**config.mk**
```make
export PLATFORM = ihp-sg13g2
export DESIGN_NAME = mips_shift_unit
export DESIGN_NICKNAME = d
export VERILOG_FILES = /design/src/rtl/mips_shift_unit.sv
export SDC_FILE = /design/constraint.sdc
export NUM_CORES = 1
export LEC_CHECK = 0
export BUFFER_PORTS_ARGS = -buffer_cell sg13g2_buf_2
export CORE_ASPECT_RATIO = 1.5
export CORE_MARGIN = 35
export CORE_UTILIZATION = 55
export DETAILED_ROUTE_END_ITERATION = 6
export HOLD_SLACK_MARGIN = 0.06
export PLACE_DENSITY = 0.9
export SYNTH_ARGS = -nofsm -noshare
export SYNTH_HDL_FRONTEND = slang
export SYNTH_SLANG_ARGS = --single-unit
```
**constraint.sdc**
```tcl
create_clock -name clk -period 1.79 [get_ports clk]
set_clock_uncertainty 0.15 [all_clocks]
set_input_delay 0.2685 -clock clk [delete_from_list [all_inputs] [get_ports clk]]
set_output_delay 0.2685 -clock clk [all_outputs]
set_load 0.05 [all_outputs]
```
**src/rtl/mips_shift_unit.sv**
```systemverilog
// mips_shift_unit: multi-cycle SLL/SRL/SRA/ROTR shifter, at most STEP bits per cycle,
// with a start/in_ready and out_valid handshake.
module mips_shift_unit #(
   parameter int WIDTH   = 32,
   parameter int SHAMT_W = 5,
   parameter int STEP    = 4
) (
   input  logic               clk,
   input  logic               reset,
   input  logic               start,
   input  logic [1:0]         mode,
   input  logic [SHAMT_W-1:0] shamt,
   input  logic [WIDTH-1:0]   inData,
   output logic               in_ready,
   output logic               busy,
   output logic               out_valid,
   output logic [WIDTH-1:0]   outData
);
   localparam int KW = SHAMT_W + 1;

   if (WIDTH < 4 || (WIDTH & (WIDTH - 1)) != 0 || (1 << SHAMT_W) != WIDTH ||
       STEP < 1 || STEP > WIDTH || (STEP & (STEP - 1)) != 0) begin : gBadParams
      $error("mips_shift_unit: illegal WIDTH/SHAMT_W/STEP combination");
   end

   typedef enum logic [1:0] {IDLE, SHIFT, DONE} state_t;
   state_t state, nextState;

   logic [WIDTH-1:0]   acc, shifted, fill;
   logic [SHAMT_W-1:0] rem, remNext;
   logic [1:0]         op;
   logic               sign;
   logic [KW-1:0]      k;

   // k is one bit wider than rem so STEP == WIDTH stays representable
   always_comb begin
      k       = ({1'b0, rem} > KW'(STEP)) ? KW'(STEP) : {1'b0, rem};
      remNext = rem - k[SHAMT_W-1:0];
      fill    = sign ? ~({WIDTH{1'b1}} >> k) : '0;
      shifted = (op == 2'b00) ? acc << k :
                (op == 2'b01) ? acc >> k :
                (op == 2'b10) ? (acc >> k) | fill :
                                (acc >> k) | (acc << (KW'(WIDTH) - k));
   end

   always_comb begin
      nextState = (state == IDLE)  ? (start ? ((shamt == '0) ? DONE : SHIFT) : IDLE) :
                  (state == SHIFT) ? ((remNext == '0) ? DONE : SHIFT) : IDLE;
   end

   always_ff @(posedge clk or posedge reset) begin
      if (reset) state <= IDLE;
      else       state <= nextState;
   end

   always_ff @(posedge clk or posedge reset) begin
      if (reset) begin
         acc     <= '0;
         rem     <= '0;
         op      <= '0;
         sign    <= 1'b0;
         outData <= '0;
      end else if (state == IDLE && start) begin
         acc  <= inData;
         rem  <= shamt;
         op   <= mode;
         sign <= inData[WIDTH-1];
         if (shamt == '0) outData <= inData;
      end else if (state == SHIFT) begin
         acc <= shifted;
         rem <= remNext;
         if (remNext == '0) outData <= shifted;
      end
   end

   assign in_ready  = (state == IDLE);
   assign busy      = (state == SHIFT) || (state == DONE);
   assign out_valid = (state == DONE);
endmodule

```
After elaboration in Yosys (flattened, before gate mapping)
Index checks and enable logic that the tools add are counted.
{"block": "totals", "rom_bits": 0, "ff_bits": 74, "latch_bits": 0, "out_inout_bits": 35, "elab_cells": 48, "memories": 0, "ram_bits": 0}
{"block": "classes", "bitwise": 3, "eq_ne": 5, "div": 0, "add_sub_neg": 2, "mul": 0, "n_mux": 18, "n_lt_le_gt_ge": 1, "shift": 4, "reduce_logical": 9}
{"operator": "$mux W32", "n": 10}
{"operator": "$or A32 B32 Y32", "n": 2}
{"operator": "$not A32 Y32", "n": 1}
{"operator": "$shl A32 B5 Y32", "n": 1}
{"operator": "$shl A32 B6 Y32", "n": 1}
{"operator": "$shr A32 B5 Y32", "n": 1}
{"operator": "$shr A32 B5 Y32 const A", "n": 1}
{"operator": "$mux W5", "n": 3}
{"operator": "$logic_not A5 Y1", "n": 2}
{"operator": "$mux W2", "n": 5}
{"operator": "$sub A6 B5 Y6 const A", "n": 1}
{"operator": "$gt A5 B3 Y1 const B", "n": 1}
{"operator": "$sub A5 B5 Y5", "n": 1}
{"operator": "$eq A2 B1 Y1 const B", "n": 2}
{"operator": "$eq A2 B2 Y1 const B", "n": 2}
{"operator": "$logic_not A2 Y1", "n": 2}
{"operator": "$reduce_bool A2 Y1", "n": 2}
{"operator": "$reduce_and A3 Y1", "n": 1}
{"operator": "$ne A2 B2 Y1 const B", "n": 1}
{"operator": "$logic_and A1 B1 Y1", "n": 1}
{"operator": "$logic_or A1 B1 Y1", "n": 1}

Depth between registers and ports, before layout
Gate-level depths: netlist of the first run.
{"block": "depth", "ltp_word": 12, "depth_mapped": 11, "mapped_depth_nobuf": 7}

Worst setup path after synthesis of the first run
Ideal clock, no wire load.
{"block": "synth_timing", "path_kind": "reg-to-reg", "startpoint": "reg state[0]", "endpoint": "reg outData[0]", "arrival_ps": 1402, "n_path_buf": 3, "path_stages_with_launch": 10, "setup_slack_ps": 115, "path_cell_list": "dfrbpq_1 > nor2_1 > nand2_1 > buf_1 > nor2_2 > nor2_1 > buf_2 > inv_2 > buf_2 > mux2_1"}
{"block": "synth_between", "elab_chain_cells": 4, "elab_cells_between_ends": 8}
{"element": "start: declaration", "line_no": "27", "rtl": "state_t state, nextState;"}
{"element": "start signal: assignment", "line_no": "53", "rtl": "else state <= nextState;"}
{"element": "$logic_not A2 Y1 (*)"}
{"element": "named net in_ready", "line_no": "14", "rtl": "output logic in_ready,"}
{"element": "$logic_and A1 B1 Y1 (*)", "line_no": "63", "rtl": "end else if (state == IDLE && start) begin"}
{"element": "$ne A2 B2 Y1 (no source line) / $reduce_bool A2 Y1 (equally long branches)"}
{"element": "$reduce_and A3 Y1 (no source line)"}
{"element": "end signal: assignment", "line_no": "68", "rtl": "if (shamt == '0) outData <= inData;"}
{"element": "end signal: assignment", "line_no": "72", "rtl": "if (remNext == '0) outData <= shifted;"}
{"element": "end: declaration", "line_no": "17", "rtl": "output logic [WIDTH-1:0] outData"}
Mark *: on every way through the listed nets, which the timed path passes. The rest lies on a longest branch.
A chain may end at the register's enable or synchronous reset.

Worst setup path in the final report of the first run
{"block": "layout_timing", "startpoint": "in shamt[4]", "endpoint": "reg outData[16]"}
{"block": "layout_between", "elab_chain_cells": 3}
{"element": "start: declaration", "line_no": "12", "rtl": "input logic [SHAMT_W-1:0] shamt,"}
{"element": "$logic_not A5 Y1", "line_no": "68"}
{"element": "$ne A2 B2 Y1 (no source line)"}
{"element": "$reduce_and A3 Y1 (no source line)"}
Every way passes these cells.

==> run metrics, run 1 <==
WP data required=between 1500 and 2000 ps; R2R depth=8; GRT overflow=0; Worst Setup Path Type=in -> reg; chip width=between 150 and 200 um; Final period util=96.2%; status=finished, violations left; VDD IR-drop max=17400 uV; failing checks=max-fanout violations; Worst-Margin Slew=299 ps; multiplexer share of the synthesized area=10.6%; synthesized-area fraction occupied by and/or/nand/nor cells=22.6%; R2R Setup Slk=100 ps; RR Endpoint=outData[16]$_DFFE_PP0P_; Tot Pwr=13.0 mW; setup violators final=0; number of global-route vias before repair=6489; CP Depth=10; crit-path most repeated cell=buf_1; via count=7098; Max Fclk=581 MHz; top_reg_cell synth=dfrbpq_1; WL per Instance=around 32 um; Yosys reg bits=74; CTS buffer count=17; RR Startpoint=rem[4]$_DFFE_PP0P_; clock sink total=74; clock-pin slew on the worst setup and hold paths=30 ps; Tot GR Track Use=approximately 9.2%; CP delay by family, top=buffers and inverters; TAP cells=0; Syn Inst Count=794; crit path to=outData[16]$_DFFE_PP0P_; first-pass GRT wire length=46300 um; drc violations=0; Bufs and invs on worst path=5; Worst Hold Depth=3; io pins=77; DP Wirelength=24200 um; Critical Path AT=between 1500 and 2000 ps; drt pass-1 iters=6; Compound-Gate Fraction of Synth Area=approximately 24%; Tmin final=1720 ps; Critical Path Start Type=input port; Clock Latency Late Sink=300 ps; crit path from=shamt[4]; CP max FO=8; main combinational cell family by area after synthesis=compound AO/OA/AOI/OAI gates; clock root cell=buf_8; max_cap viols=0; Crit-path slowest cell=dlygate4sd3_1; post-layout util=68.9%; area grow syn2layout=21.4%; Slew Limit Fails=0; endpoint class of the critical path=flop; Layout Nets=1006; XOR/XNOR Fraction of Synth Area=0%; Die Area=44500 sq um; number of diodes=0; Relative slew margins=88.1%; static leakage=466 nW; final-report hold violation count=0; Post-Syn Area=10800 sq um; initial antenna violation count=0; gp weighted congestion=0.520; Fill cells=902; pin count of the biggest net entering global routing=17; layout cell share with drive strength beyond 1=13.8%; Non-Filler Instances=968; Power Density=993 nW/um^2; post-route ant nets=0; Initial Util=56.7%; core area=19000 sq um; Unique masters post-synth=31; Die Ht=~240 um; max-fanout violation count=1; # placed instances=915; row cnt=44; CTS Buffer Depth=2; worst hold start=inData[9]; CP cell instances=dlygate4sd3_1 -> buf_2 -> nor4_1 -> nand2b_1 -> nor2_2 -> nor2_1 -> buf_1 -> buf_1 -> buf_1 -> o21ai_1; CTS tree=built; CTS HTree Levels=4; starting DRC count in detailed routing=~730; register area share after synthesis=between 30 and 40%; Syn Area/Cell=around 14 sq um; Via-to-Cell Ratio=7.33; PortBufs=76; Crit path largest cell delay=about 380 ps; YS warnings=1; final WL=31000 um; Mapped Nets=roughly 840; min-delay worst type=in -> reg
-- cell type report --
class	count	area, sq um	share of cell area, %
multi-input combinational	594	6210	47.4
clock buffer	17	749	5.72
timing repair buffer	249	2320	17.7
clock inverter	6	32.7	0.249
sequential	74	3630	27.7
inverter	28	156	1.19
-- synthesized netlist by cell type (18+ instances only) --
library cell | n | area [sq um]
a21o_1 | 24 | 305
a21oi_1 | 81 | 735
a221oi_1 | 26 | 377
a22oi_1 | 23 | 250
and2_1 | 25 | 227
buf_1 | 65 | 472
buf_2 | 28 | 254
dfrbpq_1 | 74 | 3630
inv_1 | 27 | 147
mux2_1 | 40 | 726
nand2_1 | 89 | 646
nand2b_1 | 18 | 163
nand3_1 | 29 | 263
nor2_1 | 53 | 385
o21ai_1 | 104 | 943
-- registers in the layout, summed over array words and instances, names as in the netlist --
register,count
acc,32
op,2
outData,32
rem,5
sign,1
state,2
-- routing by layer --
layer   vias to the layer above  GRT usage (%)  part of all wire (%)  routed length (um)
Metal2                     3196           23.9                    45               14000
Metal5                        -              0                  0.31                  96
Metal1                     3212              -                     -                   -
Metal4                       31           1.28                    14                4490
Metal3                      659           12.8                    40               12400
-- worst register-to-register path, stage delays in order (launching register included) --
cell and delay [ps]:
dfrbpq_1 230, or3_1 250, buf_1 160, buf_8 120
nor2_1 180, nor2b_1 160, nor3_1 50, a21o_1 140
o21ai_1 110
-- cells by family after synthesis --
family	after synthesis
AND/OR/NAND/NOR	285
AO/OA/AOI/OAI	258
buffers and inverters	126
flip-flops	74
multiplexers	51
-- where the power goes --
group          internal, mW  total, mW  switching, mW
combinational          2.74       6.98           4.24
clock                  1.35       1.92          0.577
sequential             3.44       4.09          0.647
-- repair_timing --
| action | 4_1_cts | 5_1_grt |
|---|---|---|
| resized for setup | 1 | 3 |
| setup buffers | 0 | 3 |
| hold buffers | 27 | 0 |
| pin swaps | 0 | 0 |
| endpoints found under the hold margin | 36 | 0 |
| setup endpoints to repair | 1 | 5 |
-- stage by stage --
stage	TNS (ps)	instance area, sq um	worst slack [ps]	hold slack (ps)
4_1_cts	0	13000	77.9	62.3
3_5_place_dp	0	11800	32.3	126
6_report	0	13100	68.5	85.9
5_1_grt	-5.04	13100	-5.04	70.3
2_1_floorplan	0	10800	115	171
3_3_place_gp	0	11800	54.1	121
-- worst min-delay path by stage --
stage	endpoint	slack [ps]
CTS	outData[9]$_DFFE_PP0P_	60
floorplan	sign$_DFFE_PP0P_	170
finish	outData[9]$_DFFE_PP0P_	90
detailed placement	outData[11]$_DFFE_PP0P_	130
global route	acc[4]$_DFFE_PP0P_	70
global placement	outData[14]$_DFFE_PP0P_	120
-- placed cells by master (no fill, tap or decap), drive strengths merged --
cell type,count
or4,1
inv,34
a22oi,23
a221oi,26
nand2,90
a21oi,81
nor2b,13
and3,11
nor2,55
o21ai,104
buf,239
mux2,40
nand4,6
dfrbpq,74
or3,1
and2,25
or2,6
nor3,19
nand2b,18
nor4,11
nand3,29
mux4,11
dlygate4sd3,27
a21o,24
Note: power is estimated with default switching activity, not from simulation.
==> inputs of run 2 (changes only) <==
CELL_PAD_IN_SITES_DETAIL_PLACEMENT = 0   (was unset)
CELL_PAD_IN_SITES_GLOBAL_PLACEMENT = 1   (was unset)
CORE_UTILIZATION = 42   (was 55)
PLACE_DENSITY = 0.89   (was 0.9)
==> run metrics, run 2 (synthesis results as in run 1) <==
status=finished, violations left; failing checks=max-fanout violations; CP max FO=8; TAP cells=0; Clock Power Share=between 10% and 20%; via count=6857; R2R Setup Slk=roughly 80 ps; Via-to-Cell Ratio=6.95; logic gate share of total power=54.0%; chip width=~200 um; Worst Hold Depth=3; Critical Path Start Type=input port; initial antenna violation count=0; CTS tree=built; Slew Limit Fails=0; Layout Nets=1025; Die Area=about 53000 sq um; Max Fclk=between 500 and 600 MHz; switching power of the nets=between 5 and 6 mW; drc violations=0; final WL=30400 um; PortBufs=76; pin count of the biggest net entering global routing=17; clock sink total=74; row cnt=51; static leakage=a little over 800 nW; Int Pwr=about 7.6 mW; GRT overflow=0; CTS buffer count=17; post-route ant nets=0; VDD IR-drop max=approximately 20000 uV; # Post-CTS Setup Buffers=0; most frequent cells in the layout=128 x buf_1, 104 x o21ai_1, 102 x buf_2; CTS Buffer Depth=2; Design Area, Final=13300 sq um; DP Wirelength=23900 um; Final period util=a little over nine tenths; first-pass GRT wire length=46000 um; setup violators final=0; Worst-Margin Slew=365 ps; Worst Setup Path Type=in -> reg; Power Density=between 900 and 1000 nW/um^2; final-report hold violation count=0; area grow syn2layout=23.1%; Clock Latency Late Sink=300 ps; layout cell share with drive strength beyond 1=14.1%; Placed Instance Area=between 10000 and 15000 sq um; Die Ht=approximately 270 um; min-delay worst type=in -> reg; clock-pin slew on the worst setup and hold paths=~30 ps; R2R depth=8; Initial Util=42.8%; starting DRC count in detailed routing=~510; Critical Path AT=1750 ps; gp weighted congestion=between 0.5 and 0.6; WP data required=1820 ps; endpoint class of the critical path=flop; CTS HTree Levels=4; core area=25200 sq um; max_cap viols=0; drt pass-1 iters=4; max-fanout violation count=1; number of global-route vias before repair=between 6000 and 7000; Sw Share=41.5%; Tmin final=1720 ps; Tot GR Track Use=7.59%; commonest non-fill, non-tap cell in the layout=buf_1; final setup TNS=0 ps; number of diodes=0; top flop regs=acc x32, outData x32, rem x5; io pins=77; register share of total power=between 30% and 40%; clock root cell=buf_8; WL per Instance=30.8 um; Relative slew margins=85.5%
[run 2: cell count changes in the layout (fill, tap and decap cells not counted)]
cell	change
buf_1	+13
buf_2	+2
buf_4	+2
dlygate4sd3_1	+2
and2_1	-1
and2_2	+1
nor2_1	+1
nor2_2	-1
nor4_1	-1
nor4_2	+1
[run 2: path summary, 6_finish.rpt]
check,from,end
hold / removal,inData[19],acc[19]$_DFFE_PP0P_
hold reg to reg,outData[11]$_DFFE_PP0P_,outData[11]$_DFFE_PP0P_
setup / recovery,shamt[4],outData[10]$_DFFE_PP0P_
max in group asynchronous,reset,acc[5]$_DFFE_PP0P_
min in group asynchronous,reset,outData[0]$_DFFE_PP0P_
setup reg to reg,rem[4]$_DFFE_PP0P_,outData[30]$_DFFE_PP0P_
[run 2: cell type report]
cell class,count,area [sq um]
Fill cell,1473,11900
Timing Repair Buffer,268,2490
Inverter,28,156
Sequential cell,74,3630
Clock buffer,17,749
Multi-Input combinational cell,594,6220
Clock inverter,6,32.7
[run 2: power by group through the flow]
stage	combinational, mW	clock [mW]	sequential (mW)
finish	7.02	1.93	4.06
CTS	6.93	1.96	4.04
global placement	6.77	0	4.03
global route	7.62	2.02	4.13
detailed placement	6.83	0	4.05
floorplan	4.61	0	4.17
[run 2: critical path: stages]
cell	delay [ps]
dlygate4sd3_1	360
buf_2	80
nor4_1	180
nand2b_1	170
nor2_2	80
nor2_1	60
buf_1	120
buf_2	160
buf_2	150
nand2_1	60
o21ai_1	40
[run 2: routing by layer]
layer / part of all wire (%) / wire length, um / vias to the layer above / track usage [%]
Metal3: 40 / 12200 / 364 / 10.6
Metal5: 0.056 / 17 / - / 0
Metal2: 52 / 15700 / 3231 / 20.5
Metal4: 7.9 / 2410 / 6 / 0.331
Metal1: - / - / 3256 / -
[run 2: metrics by stage]
step	setup slack [ps]	hold WS, ps	utilization, %	total power [mW]	std cells
floorplan	115	171	-	8.78	794
global placement	75.2	122	47.6	10.8	934
detailed placement	61.7	126	47.6	10.9	935
CTS	44.3	62.8	52.6	12.9	987
global route	-7.25	79.5	52.7	13.8	987
finish	69.8	93.0	52.7	13.0	987
[run 2: repair_timing]
action                                 in CTS  in global routing
endpoints found under the hold margin      39                  0
hold buffers                               29                  0
gates resized for setup                     0                  6
setup endpoints to repair                   0                 14
